## src/rtl/axi_lite_master_bridge.sv

```systemverilog
// Bridges single-outstanding core requests from the cache miss/writeback path
// onto an AXI4-Lite master port, returning a one-cycle core response pulse.
module axi_lite_master_bridge #(
  parameter int ADDR_WIDTH = 32,
  parameter int DATA_WIDTH = 32
) (
  input  logic                    clk,
  input  logic                    rst,
  input  logic                    core_req_valid,
  output logic                    core_req_ready,
  input  logic                    core_req_we,
  input  logic [ADDR_WIDTH-1:0]   core_req_addr,
  input  logic [DATA_WIDTH-1:0]   core_req_wdata,
  input  logic [DATA_WIDTH/8-1:0] core_req_wstrb,
  output logic                    core_resp_valid,
  output logic                    core_resp_is_write,
  output logic [DATA_WIDTH-1:0]   core_resp_rdata,
  output logic [1:0]              core_resp_resp,
  output logic [ADDR_WIDTH-1:0]   m_awaddr,
  output logic [2:0]              m_awprot,
  output logic                    m_awvalid,
  input  logic                    m_awready,
  output logic [DATA_WIDTH-1:0]   m_wdata,
  output logic [DATA_WIDTH/8-1:0] m_wstrb,
  output logic                    m_wvalid,
  input  logic                    m_wready,
  input  logic [1:0]              m_bresp,
  input  logic                    m_bvalid,
  output logic                    m_bready,
  output logic [ADDR_WIDTH-1:0]   m_araddr,
  output logic [2:0]              m_arprot,
  output logic                    m_arvalid,
  input  logic                    m_arready,
  input  logic [DATA_WIDTH-1:0]   m_rdata,
  input  logic [1:0]              m_rresp,
  input  logic                    m_rvalid,
  output logic                    m_rready,
  output logic [2:0]              dbg_state
);

  localparam int STRB_W = DATA_WIDTH / 8;

  typedef enum logic [2:0] {
    S_IDLE   = 3'd0,
    S_W_ADDR = 3'd1,
    S_W_RESP = 3'd2,
    S_R_ADDR = 3'd3,
    S_R_DATA = 3'd4,
    S_RESP   = 3'd5
  } state_t;

  state_t                r_state;
  logic                  r_req_ready;
  logic                  r_awvalid;
  logic                  r_wvalid;
  logic                  r_bready;
  logic                  r_arvalid;
  logic                  r_rready;
  logic                  r_aw_done;
  logic                  r_w_done;
  logic [ADDR_WIDTH-1:0] r_awaddr;
  logic [DATA_WIDTH-1:0] r_wdata;
  logic [STRB_W-1:0]     r_wstrb;
  logic [ADDR_WIDTH-1:0] r_araddr;
  logic                  r_resp_valid;
  logic                  r_resp_is_write;
  logic [DATA_WIDTH-1:0] r_resp_rdata;
  logic [1:0]            r_resp_resp;

  logic                  w_aw_done_nxt;
  logic                  w_w_done_nxt;

  // AW and W complete independently; the write phase ends once both have
  // handshaken, whether in the same cycle or in either order.
  assign w_aw_done_nxt = r_aw_done | (r_awvalid & m_awready);
  assign w_w_done_nxt  = r_w_done  | (r_wvalid  & m_wready);

  always_ff @(posedge clk) begin
    if (rst) begin
      r_state         <= S_IDLE;
      r_req_ready     <= 1'b1;
      r_awvalid       <= 1'b0;
      r_wvalid        <= 1'b0;
      r_bready        <= 1'b0;
      r_arvalid       <= 1'b0;
      r_rready        <= 1'b0;
      r_aw_done       <= 1'b0;
      r_w_done        <= 1'b0;
      r_awaddr        <= '0;
      r_wdata         <= '0;
      r_wstrb         <= '0;
      r_araddr        <= '0;
      r_resp_valid    <= 1'b0;
      r_resp_is_write <= 1'b0;
      r_resp_rdata    <= '0;
      r_resp_resp     <= '0;
    end else begin
      r_resp_valid <= 1'b0;
      case (r_state)
        S_IDLE: begin
          if (core_req_valid) begin
            r_req_ready <= 1'b0;
            if (core_req_we) begin
              r_awaddr  <= core_req_addr;
              r_wdata   <= core_req_wdata;
              r_wstrb   <= core_req_wstrb;
              r_awvalid <= 1'b1;
              r_wvalid  <= 1'b1;
              r_aw_done <= 1'b0;
              r_w_done  <= 1'b0;
              r_state   <= S_W_ADDR;
            end else begin
              r_araddr  <= core_req_addr;
              r_arvalid <= 1'b1;
              r_state   <= S_R_ADDR;
            end
          end
        end
        S_W_ADDR: begin
          if (r_awvalid && m_awready) begin
            r_awvalid <= 1'b0;
            r_aw_done <= 1'b1;
          end
          if (r_wvalid && m_wready) begin
            r_wvalid <= 1'b0;
            r_w_done <= 1'b1;
          end
          if (w_aw_done_nxt && w_w_done_nxt) begin
            r_bready <= 1'b1;
            r_state  <= S_W_RESP;
          end
        end
        S_W_RESP: begin
          if (m_bvalid) begin
            r_bready        <= 1'b0;
            r_aw_done       <= 1'b0;
            r_w_done        <= 1'b0;
            r_resp_resp     <= m_bresp;
            r_resp_is_write <= 1'b1;
            r_resp_rdata    <= '0;
            r_resp_valid    <= 1'b1;
            r_state         <= S_RESP;
          end
        end
        S_R_ADDR: begin
          if (m_arready) begin
            r_arvalid <= 1'b0;
            r_rready  <= 1'b1;
            r_state   <= S_R_DATA;
          end
        end
        S_R_DATA: begin
          if (m_rvalid) begin
            r_rready        <= 1'b0;
            r_resp_rdata    <= m_rdata;
            r_resp_resp     <= m_rresp;
            r_resp_is_write <= 1'b0;
            r_resp_valid    <= 1'b1;
            r_state         <= S_RESP;
          end
        end
        S_RESP: begin
          r_req_ready <= 1'b1;
          r_state     <= S_IDLE;
        end
        default: begin
          r_req_ready <= 1'b1;
          r_awvalid   <= 1'b0;
          r_wvalid    <= 1'b0;
          r_bready    <= 1'b0;
          r_arvalid   <= 1'b0;
          r_rready    <= 1'b0;
          r_aw_done   <= 1'b0;
          r_w_done    <= 1'b0;
          r_state     <= S_IDLE;
        end
      endcase
    end
  end

  assign core_req_ready     = r_req_ready;
  // A reset arriving during the RESP cycle must swallow the pulse already registered.
  assign core_resp_valid    = r_resp_valid & ~rst;
  assign core_resp_is_write = r_resp_is_write;
  assign core_resp_rdata    = r_resp_rdata;
  assign core_resp_resp     = r_resp_resp;

  assign m_awaddr  = r_awaddr;
  assign m_awprot  = 3'b000;
  assign m_awvalid = r_awvalid;
  assign m_wdata   = r_wdata;
  assign m_wstrb   = r_wstrb;
  assign m_wvalid  = r_wvalid;
  assign m_bready  = r_bready;
  assign m_araddr  = r_araddr;
  assign m_arprot  = 3'b000;
  assign m_arvalid = r_arvalid;
  assign m_rready  = r_rready;
  assign dbg_state = r_state;

endmodule

```

## config.mk

```make
export PLATFORM = asap7
export DESIGN_NAME = axi_lite_master_bridge
export DESIGN_NICKNAME = d
export VERILOG_FILES = /design/src/rtl/axi_lite_master_bridge.sv
export SDC_FILE = /design/constraint.sdc
export NUM_CORES = 1
export LEC_CHECK = 0
export BUFFER_PORTS_ARGS = -buffer_cell BUFx3_ASAP7_75t_R
export CAP_MARGIN = 30
export CORE_UTILIZATION = 45
export CORNER = BC
export DETAILED_ROUTE_END_ITERATION = 8
export PLACE_DENSITY_LB_ADDON = 0.25
export SLEW_MARGIN = 40
export SYNTH_ARGS = -nofsm -noshare
export SYNTH_HDL_FRONTEND = slang
export SYNTH_SLANG_ARGS = --single-unit
```

## constraint.sdc

```tcl
# times in ps, capacitances in fF
create_clock -name clk -period 441 [get_ports clk]
set_clock_uncertainty 20 [all_clocks]
set_input_delay 22.05 -clock clk [delete_from_list [all_inputs] [get_ports clk]]
set_output_delay 22.05 -clock clk [all_outputs]
set_load 5 [all_outputs]
```

### Word-level counts from Yosys, hierarchy flattened

Index checks and enable logic that the tools add are counted.

| operators by class | value |
|---|---|
| reductions and logical operators | 23 |
| eq/ne operators | 14 |
| bitwise logic cells | 13 |
| muxes and demuxes | 42 |

Operator list:

| kind | count |
|---|---|
| $mux W32 | 2 |
| $pmux W32 S2 | 1 |
| $reduce_or A4 Y1 | 5 |
| $mux W1 | 19 |
| $ne A2 B2 Y1 const B | 9 |
| $mux W3 | 5 |
| $pmux W1 S3 | 5 |
| $pmux W3 S5 | 1 |
| $reduce_and A3 Y1 | 5 |
| $reduce_and A5 Y1 | 3 |
| $reduce_and A4 Y1 | 3 |
| $not A1 Y1 | 8 |
| $pmux W1 S4 | 2 |
| $eq A3 B2 Y1 const B | 2 |
| $eq A3 B3 Y1 const B | 2 |
| $mux W2 | 3 |
| $pmux W1 S2 | 3 |
| $pmux W2 S2 | 1 |
| $and A1 B1 Y1 | 3 |
| $eq A3 B1 Y1 const B | 1 |
| $logic_and A1 B1 Y1 | 3 |
| $logic_not A3 Y1 | 1 |
| $reduce_or A3 Y1 | 1 |
| $or A1 B1 Y1 | 2 |
| 2 further kinds | 2 |

| storage, ports and cells | value |
|---|---|
| output and inout bits | 151 |
| word-level logic and storage cells | 109 |
| register bits after elaboration | 147 |

### Logic depth before layout (Yosys ltp)

Gate-level depths: netlist of run 1.

| depth | value |
|---|---|
| depth after elaboration | 5 |
| mapped depth | 8 |
| gate-level depth less buffers | 5 |

### Worst setup path after synthesis of run 1

Ideal clock, no wire load.

| path | value |
|---|---|
| kind | flip-flop to flip-flop |
| from | register r_state[0] (netlist: dbg_state[0]) |
| to | register r_resp_rdata[15] (netlist: core_resp_rdata[15]) |
| path slack | 229.7 ps |
| period minus slack after synthesis | 211.3 ps |
| cell stages (with the launch flop) | 8 |
| arrival time | 176.2 ps |
| cells stage by stage | DFFHQNx1 -> INVx2 -> OR4x1 -> AND4x2 -> BUFx6f -> BUFx6f -> OA21x2 -> NOR2x2 |

| between the ends | value |
|---|---|
| longest elaborated chain between the ends | 3 |
| elaborated cells between the ends (all ways) | 7 |

Ends and longest elaborated chain:

| item | line | text |
|---|---|---|
| start: declaration | 52 | `state_t r_state;` |
| start signal: assignment | 80 | `r_state <= S_IDLE;` |
| start signal: assignment | 111 | `r_state <= S_W_ADDR;` |
| start signal: assignment | 115 | `r_state <= S_R_ADDR;` |
| $eq A3 B3 Y1 / $eq A3 B2 Y1 (equally long branches) | 99 | `case (r_state)` |
| $ne A2 B2 Y1 (no line) / $reduce_bool A2 Y1 (equally long branches) | n/a |  |
| $reduce_and A3 Y1 (no line) | n/a |  |
| end signal: assignment | 155 | `r_resp_rdata <= m_rdata;` |
| end: declaration | 67 | `logic [DATA_WIDTH-1:0] r_resp_rdata;` |

Parallel ways exist; a longest one is shown, timed or not.
A chain may end at the register's enable or synchronous reset.

### Final worst setup path of run 1

| path | value |
|---|---|
| from | register r_state[2] (netlist: dbg_state[2]) |
| to | register r_wdata[28] (netlist: m_wdata[28]) |

| between the ends | value |
|---|---|
| longest elaborated chain between the ends | 2 |

Ends and longest elaborated chain:

| item | line | text |
|---|---|---|
| $logic_not A3 Y1 | 99 |  |
| $reduce_and A3 Y1 (no line) | n/a |  |
| end signal: assignment | 105 | `r_wdata <= core_req_wdata;` |
| end: declaration | 62 | `logic [DATA_WIDTH-1:0] r_wdata;` |

No other way between the ends.

==> reports/metrics.cfg, run 1 <==
[place]
dpl.hpwl_um = 1510
port_buffers = 257
placed_cell_area_um2 = 115
pre_cts_slack_ps = 131
place.gp.congestion = 0.548

[floorplanning]
start_util_pct = 45.7
die_w_um = 16.5
num_rows = 53
io_pins = 264
chipHeight_um = 16.5
core_area_um2 = 206
die_area_um2 = 271

[setup_path]
endpoint_kind = register
cp_top_family = flip-flops
path_cells = AND2x4, AND3x4, BUFx3, AO21x1, OA211x2, BUFx2
critPathKind = reg2reg
crit_fanout = 62
cp-start-kind = register
critPathMaxStageDelay_ps = 76
cp_num_buf_inv = 2
cp.arrival_ps = 364
slowest_stage = DFFHQNx1
cp.required_ps = 479

[route]
wl_m4_um = 320
top_layer = M5
wl_m2_um = 930
drt_pre_antenna_iters = 3
m3_wirelength_um = 1490
drt_iter0_drc = 110
drt-vias-per-instance = 6.30
wl_per_cell_um = 1.87
postRouteAntennaNets = 0
vias = 9715
drc = 0
routed_wl_um = 2890

[final_layout]
final_area_um2 = 155
antenna_cells = 0
drive_above_1_share_pct = 65.3
fin_nets = 1537
syn_to_final_growth_pct = 65.0
fin_util_pct = 75.4

[sta]
drv_slew = 0
hold_viol = 0
tightest_slew_ps = 215
fin_setup_tns_ps = 0
max_freq_mhz = 3070
finalWorstSetupSlack_ps = 115
rsz0062_at_grt = false
fin_crit_ps = 326
finalSetupViolCount = 0
slew_headroom_pct = 32.7
post-route-period-util_pct = 73.9

[clocking]
cts.htree.levels = 4
clkSinkCount = 147
clockRootBuffer = BUFx4
cts_buffers = 17
clk_pin_slew_ps = 12
cts_tree = built
postCtsSetupBuffers = 0
clockBufferDepth = 2
clk_latency_ps = 61

[logic_synthesis]
netlist_area_um2 = 94.2
synth.top_cells.by_area = DFFHQNx1 45%, OA211x2 13%, AO21x1 10%
yosysWarningCount = 1
synth.yosys.seq_area_share_pct = 45.5
post-synth-top-area-fraction_pct = 45.5
ys_types = 31
synth_top_cell_by_area = DFFHQNx1
synth_area_per_cell_um2 = 0.128
netlist_instances = 736
ys_ff_latch = 147

[power]
peakVddDrop_mv = 5.68
p_leak_nw = 106
cellPowerDensity_mw_per_mm2 = 15500

[job]
drv_cap = 0

[outcome]
status = finished clean

[grt]
grt_pass1_wl_um = 3750
grt-ovfl-total = 0
grt_max_degree = 73
grt_pass1_vias = 7951
grtUsageTotal_pct = 10.7

[worst_hold_path]
hold_path.class = in2reg

==> metal layers <==
metal  vias up  track usage (%)
M6           0                0
M3         693             21.4
M5           0             4.64
M1        3786                -
M7           -                0
M2        5068             21.8
M4         168             4.83
==> layout make-up <==
cell class / instances / area [um^2]
clock inverters: 10 / 1.39
repair buffers: 731 / 57.9
multi-input cells: 372 / 38.5
fillers: 867 / 50.9
clock buffers: 22 / 4.87
tie cells: 6 / 0.262
well taps: 106 / 3.09
inverters: 149 / 6.59
flip-flops and latches: 147 / 42.9
==> flip-flops by register name, summed over array words and instances, names as in the netlist <==
register and flops:
r_aw_done 1, m_wdata 32, r_w_done 1, r_resp_valid 1
m_awaddr 32, m_wvalid 1, m_awvalid 1, m_bready 1
dbg_state 3, core_resp_is_write 1, m_arvalid 1, core_resp_rdata 32
core_req_ready 1, m_rready 1, m_araddr 32, core_resp_resp 2
m_wstrb 4
==> through the flow <==
stage,hold WS (ps),total power (W),std cells
global placement,22.4,0.00170,1043
floorplan,13.1,0.00154,741
finish,2.45,0.00241,1543
detailed placement,23.7,0.00170,1045
global route,0.738,0.00247,1543
CTS,-41.1,0.00232,1295
==> placed cells by master, fill, tap and decap left out, drive strengths merged, types with 3 or more instances in the layout <==
| master | n |
|---|---|
| BUF | 753 |
| INV | 157 |
| DFFHQN | 147 |
| AO21 | 108 |
| OA211 | 106 |
| OA21 | 42 |
| NAND2 | 42 |
| NOR2 | 38 |
| TIELO | 6 |
| AND3 | 6 |
| OAI21 | 5 |
| OR3 | 4 |
| AOI21 | 4 |
| AND2 | 3 |
==> Yosys cell counts <==
| cell | number |
|---|---|
| OA21x2 | 42 |
| BUFx6f | 15 |
| NAND2x2 | 3 |
| AND3x1 | 5 |
| INVx1 | 146 |
| TIELOx1 | 1 |
| AND4x1 | 1 |
| OR3x1 | 4 |
| AO32x1 | 2 |
| AO21x1 | 108 |
| NOR2x1 | 22 |
| AND2x4 | 1 |
| OR4x1 | 2 |
| NAND2x1 | 39 |
| AOI221x1 | 2 |
| AND5x1 | 2 |
| AOI22x1 | 1 |
| XOR2x1 | 1 |
| OA211x2 | 106 |
| AO221x1 | 2 |
| BUFx3 | 9 |
| BUFx2 | 42 |
| AND3x4 | 1 |
| INVx2 | 3 |
| AND4x2 | 1 |
| NOR2x2 | 16 |
| OAI21x1 | 5 |
| AND2x2 | 2 |
| DFFHQNx1 | 147 |
| BUFx12f | 1 |
| AOI21x1 | 4 |
==> report_power, final <==
group / internal (W) / switching, W / total, W / leakage [nW]
clock network: 0.000329 / 0.000226 / 0.000554 / 5.47
logic: 0.000542 / 0.000574 / 0.00112 / 76.7
registers: 0.000689 / 0.0000505 / 0.000740 / 24.0
total: 0.00156 / 0.000851 / 0.00241 / 106
==> worst reg2reg max path, stage by stage (launching register included) <==
cell      delay [ps]
DFFHQNx1          76
AND2x4            35
AND3x4            39
BUFx3             53
AO21x1            56
OA211x2           28
BUFx2             15
==> repair_timing <==
item                                   in CTS  in global routing
gates resized for setup                     0                  0
hold buffers                              218                247
endpoints found under the hold margin     146                107
==> logic make-up (layout without fill, tap and decap cells) <==
logic type	count (synthesis)	in the layout	synth area share, %
AOI/OAI and AO/OA	272	272	30.0
buffers and inverters	216	912	13.6
DFF	147	147	45.5
and+or+nand+nor	99	99	10.7
other	1	6	0.0464
xor gates and xnor gates	1	1	0.186
==> path summary, 6_finish.rpt <==
kind	endpoint	slack [ps]	from	cells after the start
max	m_wdata[28]$_SDFFE_PP0P_	115	dbg_state[2]$_SDFFE_PP0P_	6
min	core_resp_rdata[14]$_SDFFE_PP0P_	2	m_rdata[14]	7
max reg2reg	m_wdata[28]$_SDFFE_PP0P_	115	dbg_state[2]$_SDFFE_PP0P_	6
min reg2reg	core_req_ready$_SDFFE_PP1P_	26	core_req_ready$_SDFFE_PP1P_	2
Note: power is estimated with default switching activity, not from simulation.
==> run 2, diff against run 1 <==
Settings changed: ABC_AREA from default to 1.
Clock period 441 ps to 280 ps, I/O delays scaled along.
==> run 2 against run 1 <==
The run now ends with negative hold slack unresolved. Wire length increased by 5.9%. Maximum frequency rose by 21%. Register-to-register slack got worse by 110 ps. Non-clock buffer count increased by 55. Critical path type unchanged.
==> reports/metrics.cfg, run 2 <==
[outcome]
status = finished, violations left
violations = negative hold slack

[route]
wl_m2_um = 1010  ; +8.8%
routed_wl_um = 3060  ; +5.9%
postRouteAntennaNets = 0  ; unchanged
m3_wirelength_um = 1560  ; +4.4%
wl_per_cell_um = 1.84  ; -2.1%
drc = 0  ; unchanged
drt_pre_antenna_iters = 4  ; +1
vias = 9936  ; +2.3%
wl_m4_um = 362  ; +13%
drt-vias-per-instance = 5.95  ; -5.4%
drt_iter0_drc = 139  ; +26%

[power]
peakVddDrop_mv = 9.60  ; +69%
p_leak_nw = 106  ; +0.10%
cellPowerDensity_mw_per_mm2 = 22700  ; +46%
total_power_w = 0.00377  ; +57%

[grt]
grt_pass1_vias = 8248  ; +3.7%
grt_max_degree = 64  ; -12%
grt_pass1_wl_um = 3830  ; +2.0%
grtUsageTotal_pct = 10.3  ; -0.47 points
grt-ovfl-total = 0  ; unchanged

[clocking]
clk_pin_slew_ps = 16  ; +4 ps
clk_latency_ps = 63  ; +2 ps
cts_buffers = 17  ; unchanged
cts.htree.levels = 4  ; unchanged
cts_tree = built
clkSinkCount = 147  ; unchanged
clockRootBuffer = BUFx4
clockBufferDepth = 2  ; unchanged

[logic_synthesis]
netlist_instances = 792  ; +7.6%
synth.top_cells.by_area = DFFHQNx1 43%, AOI21x1 9.2%, INVx1 8.3%
ys_types = 26  ; -16%
synthArstFlopShare_pct = 0  ; unchanged
yosysWarningCount = 1  ; unchanged
synth_top_cell_by_area = DFFHQNx1
yosysMostFrequentCell = INVx1
synth_common_cells = 191 x INVx1, 147 x DFFHQNx1, 79 x AOI21x1, 76 x OA21x2, 47 x NOR2x1
post-synth-top-area-fraction_pct = 42.8  ; -2.7 points
ys_ff_latch = 147  ; unchanged
netlist_area_um2 = 100  ; +6.2%
synth_flop_cell = DFFHQNx1
synth_area_per_cell_um2 = 0.126  ; -1.3%
synth.yosys.seq_area_share_pct = 42.8  ; -2.7 points

[place]
place.gp.congestion = 0.553  ; +0.89%
dpl.hpwl_um = 1630  ; +7.4%
port_buffers = 257  ; unchanged

[sta]
hold_viol = 36  ; +36
slew_headroom_pct = 47.6  ; +15 points
tightest_slew_ps = 168  ; -47.6 ps
fin_crit_ps = 271  ; -55.5 ps
finalSetupViolCount = 0  ; unchanged
max_freq_mhz = 3700  ; +21%
post-route-period-util_pct = 96.6  ; +23 points
hold_ws_ps = -18.5  ; -20.9 ps
drv_slew = 0  ; unchanged

[setup_path]
regToRegStartpoint = dbg_state[2]$_SDFFE_PP0P_
cp.arrival_ps = 307  ; -57 ps
startpoint = dbg_state[2]$_SDFFE_PP0P_
cp.required_ps = 316  ; -162 ps
reg2reg_slack_ps = 9  ; -106 ps
crit_fanout = 36  ; -42%
endpoint_kind = register
r2r_cells = 8  ; +2
reg2reg_to = m_awaddr[13]$_SDFFE_PP0P_
critPathCapture = m_awaddr[13]$_SDFFE_PP0P_
critPathKind = reg2reg
cp-start-kind = register

[final_layout]
final_common_cell = BUFx2
drive_above_1_share_pct = 58.4  ; -6.9 points
syn_to_final_growth_pct = 66.2
antenna_cells = 0  ; unchanged
fin_nets = 1661  ; +8.1%
final_cell_mix = 512 x BUFx2, 266 x BUFx3, 191 x INVx1

[floorplanning]
io_pins = 264  ; unchanged
num_rows = 54  ; +1.9%
chipHeight_um = 16.9  ; +2.7%
core_area_um2 = 217  ; +4.9%
start_util_pct = 46.2  ; +0.56 points
die_w_um = 16.9  ; +2.7%
die_area_um2 = 286  ; +5.5%

[job]
drv_cap = 0  ; unchanged

[worst_hold_path]
hold_path.class = in2reg

-- run 2: metrics by stage --
| step | area, um^2 | worst slack (ps) | util [%] | TNS, ps | std cells |
|---|---|---|---|---|---|
| after floorplan | 100 | 60.6 | - | 0 | 797 |
| after global placement | 123 | 15.4 | 56.7 | 0 | 1124 |
| after detailed placement | 123 | 15.4 | 56.7 | 0 | 1124 |
| after CTS | 146 | 11.3 | 67.4 | 0 | 1389 |
| after global routing | 166 | -1.71 | 76.8 | -1.71 | 1669 |
| final | 166 | 9.45 | 76.8 | 0 | 1669 |
-- run 2: cells by family (layout without fill, tap and decap cells) --
kind of cell	count (synthesis)	after routing	share of synthesized area, %
flip-flops	147	147	42.8
AND/OR/NAND/NOR	123	123	12.2
AO/OA/AOI/OAI	272	272	31.2
other	1	6	0.0437
buffers and inverters	249	1013	13.7
-- run 2: repair_timing --
item / CTS / global route
setup buffers: 0 / 1
endpoints found under the setup margin: 0 / 5
endpoints found under the hold margin: 146 / 146
resized for setup: 0 / 0
hold buffers: 233 / 279
-- run 2: area by class of cell --
class,instances,area [um^2]
tie cells,6,0.262
flip-flops and latches,147,42.9
clock buffers,18,3.60
multi-input cells,395,43.4
inverters,195,8.62
well taps,108,3.15
fillers,844,50.2
repair buffers,786,61.8
clock inverters,14,2.67
-- run 2: worst min-delay path by stage --
| stage | from | to | slack (ps) | cells past startpoint |
|---|---|---|---|---|
| after global routing | core_req_wdata[3] | m_wdata[3]$_SDFFE_PP0P_ | -21 | 5 |
| after global placement | core_req_wdata[8] | m_wdata[8]$_SDFFE_PP0P_ | 10 | 2 |
| after floorplan | m_rdata[10] | core_resp_rdata[10]$_SDFFE_PP0P_ | -1 | 2 |
| after detailed placement | core_req_wdata[4] | m_wdata[4]$_SDFFE_PP0P_ | 10 | 2 |
| after CTS | core_req_addr[6] | m_araddr[6]$_SDFFE_PP0P_ | -53 | 3 |
| final | m_rdata[25] | core_resp_rdata[25]$_SDFFE_PP0P_ | -18 | 6 |
-- run 2: report_power, final --
group	total, W	internal (W)	switching (W)	leakage [nW]
Combinational	0.00181	0.000765	0.00105	77.4
Sequential	0.00115	0.00107	0.0000821	24.0
Clock	0.000806	0.000408	0.000398	4.82
Total	0.00377	0.00224	0.00153	106
-- run 2: critical path, cell delays in order, from the launching register on --
cell	delay (ps)
DFFHQNx1	58
NAND2x2	26
NOR2x2	18
AND3x4	36
BUFx6f	28
AO21x1	25
BUFx2	16
AOI21x1	8
BUFx2	16
-- run 2: layer usage --
layer | vias to the layer above | track usage, % | part of all wire (%)
M1 | 3966 | - | -
M5 | 0 | 2.94 | 4.2
M2 | 5145 | 21.9 | 33
M3 | 675 | 20.0 | 51
M7 | - | 0 | 0
M4 | 150 | 5.45 | 12
M6 | 0 | 0 | 0
==> run 3, diff against run 2 <==
Settings changed: CORE_UTILIZATION 45 to 47, REMOVE_ABC_BUFFERS from default to 1.
==> run 3 against run 2 <==
Sequential power barely moved. The flow finishes with violations (negative hold slack, negative setup slack). Critical path type unchanged. Wire length rose by 3.8%. Critical path depth is 1 lower. Clock power increased by 6.7%. Setup slack got worse by 12 ps. Die area shrank 3.8%. First-iteration DRC count increased by 26%. Non-clock buffer count up 1. Final area rose by 0.20%. Via count down 0.22%.
==> reports/metrics.cfg, run 3 (synthesis results as in run 2) <==
[place]
place.gp.congestion = 0.570  ; +3.1%
dpl.hpwl_um = 1630  ; about the same
port_buffers = 257  ; unchanged

[floorplanning]
io_pins = 264  ; unchanged
start_util_pct = 48.2  ; +1.9 points
core_area_um2 = 208  ; -4.0%
chipHeight_um = 16.6  ; -1.9%
die_area_um2 = 275  ; -3.8%
die_w_um = 16.6  ; -1.9%
num_rows = 53  ; -1.9%

[job]
drv_cap = 0  ; unchanged

[sta]
tightest_slew_ps = 159  ; -9.01 ps
finalSetupViolCount = 1  ; +1
post-route-period-util_pct = 101  ; +4.4 points
slew_headroom_pct = 50.4  ; +2.8 points
fin_crit_ps = 283  ; +12.2 ps
hold_ws_ps = -10.3  ; +8.15 ps
hold_viol = 32  ; -11%
drv_slew = 0  ; unchanged
max_freq_mhz = 3540  ; -4.3%
finalWorstSetupSlack_ps = -2.74  ; -12.2 ps

[route]
drc = 0  ; unchanged
wl_per_cell_um = 1.91  ; +3.9%
routed_wl_um = 3180  ; +3.8%
postRouteAntennaNets = 0  ; unchanged
vias = 9914  ; -0.22%
drt-vias-per-instance = 5.94  ; -0.16%
drt_iter0_drc = 175  ; +26%
drt_pre_antenna_iters = 4  ; unchanged

[setup_path]
cp.required_ps = 313  ; -3 ps
regToRegStartpoint = dbg_state[2]$_SDFFE_PP0P_
cp-start-kind = register
crit_fanout = 53  ; +47%
reg2reg_slack_ps = -3  ; -12 ps
startpoint = dbg_state[2]$_SDFFE_PP0P_
cp.arrival_ps = 316  ; +9 ps
endpoint_kind = register
critPathKind = reg2reg

[outcome]
status = finished, violations left
violations = negative hold slack, negative setup slack

[clocking]
clk_latency_ps = 63  ; about the same
clk_pin_slew_ps = 14  ; -2 ps
cts-resized-gates = 0  ; unchanged
cts_buffers = 17  ; unchanged
clockBufferDepth = 2  ; unchanged
cts_tree = built
cts.htree.levels = 4  ; unchanged
clkSinkCount = 147  ; unchanged
holdBufCountCts = 232  ; -0.43%
postCtsSetupBuffers = 0  ; unchanged
clockRootBuffer = BUFx4

[worst_hold_path]
hold_path.class = in2reg
hold_start = core_req_addr[22]

[final_layout]
syn_to_final_growth_pct = 66.5
antenna_cells = 0  ; unchanged
fin_nets = 1662  ; +0.060%
drive_above_1_share_pct = 58.5  ; about the same
final_common_cell = BUFx2
fin_util_pct = 80.2  ; +3.4 points
final_cell_mix = 511 x BUFx2, 267 x BUFx3, 191 x INVx1

[grt]
grtUsageTotal_pct = 10.7  ; +0.44 points
grt-ovfl-total = 0  ; unchanged
grt_pass1_vias = 8243  ; -0.061%
grt_max_degree = 54  ; -16%
grt_pass1_wl_um = 3880  ; +1.4%

[power]
p_leak_nw = 108  ; +1.6%
total_power_w = 0.00384  ; +1.6%
cellPowerDensity_mw_per_mm2 = 23000  ; +1.4%
peakVddDrop_mv = 8.98  ; -6.4%

==> run 3: cell types whose count changed in the layout (fill, tap and decap cells not counted), sizes merged <==
| cell | change |
|---|---|
| CKINVDC | -1 |
| INV | -1 |
| BUF | +3 |
==> run 3: cell type report <==
class / instances / area, um^2
repair buffers: 787 / 61.9
multi-input cells: 395 / 43.4
flip-flops and latches: 147 / 42.9
fillers: 781 / 41.2
inverters: 195 / 8.62
clock buffers: 20 / 4.36
well taps: 106 / 3.09
clock inverters: 12 / 2.14
tie cells: 6 / 0.262
==> run 3: report_power, final <==
group	switching (W)	internal, W
registers	0.0000886	0.00107
logic	0.00105	0.000764
clock network	0.000384	0.000476
==> run 3: worst paths after layout <==
kind,end,depth (start not counted)
max,m_awaddr[4]$_SDFFE_PP0P_,7
min,m_awaddr[22]$_SDFFE_PP0P_,7
max reg2reg,m_awaddr[4]$_SDFFE_PP0P_,7
min reg2reg,m_awaddr[3]$_SDFFE_PP0P_,1
==> run 3: per-stage QoR <==
| stage | instance area, um^2 | instances | TNS [ps] | setup slack (ps) | hold slack, ps |
|---|---|---|---|---|---|
| 6_report | 167 | 1668 | -2.74 | -2.74 | -10.3 |
| 5_1_grt | 167 | 1668 | -0.124 | -0.124 | -11.7 |
| 4_1_cts | 146 | 1389 | 0 | 15.2 | -53.4 |
| 3_5_place_dp | 123 | 1125 | 0 | 30.6 | 10.3 |
| 3_3_place_gp | 123 | 1125 | 0 | 32.6 | 10.2 |
| 2_1_floorplan | 95.2 | 743 | -3433 | -49.2 | -11.3 |
==> run 3: per-layer routing <==
layer  track usage (%)  wire [um]  vias to the layer above
M1                   -          -                     3968
M2                22.2       1010                     5078
M3                20.6       1620                      694
M4                6.22        368                      168
M5                3.51        177                        4
M6                   0          0                        2
M7                   0          4                        -
==> run 3: critical path: stages (launching register included) <==
cell	delay (ps)
DFFHQNx1	57
NAND2x2	34
NOR2x2	20
AND3x4	31
BUFx6f	23
AO21x1	33
AOI21x1	10
BUFx2	14
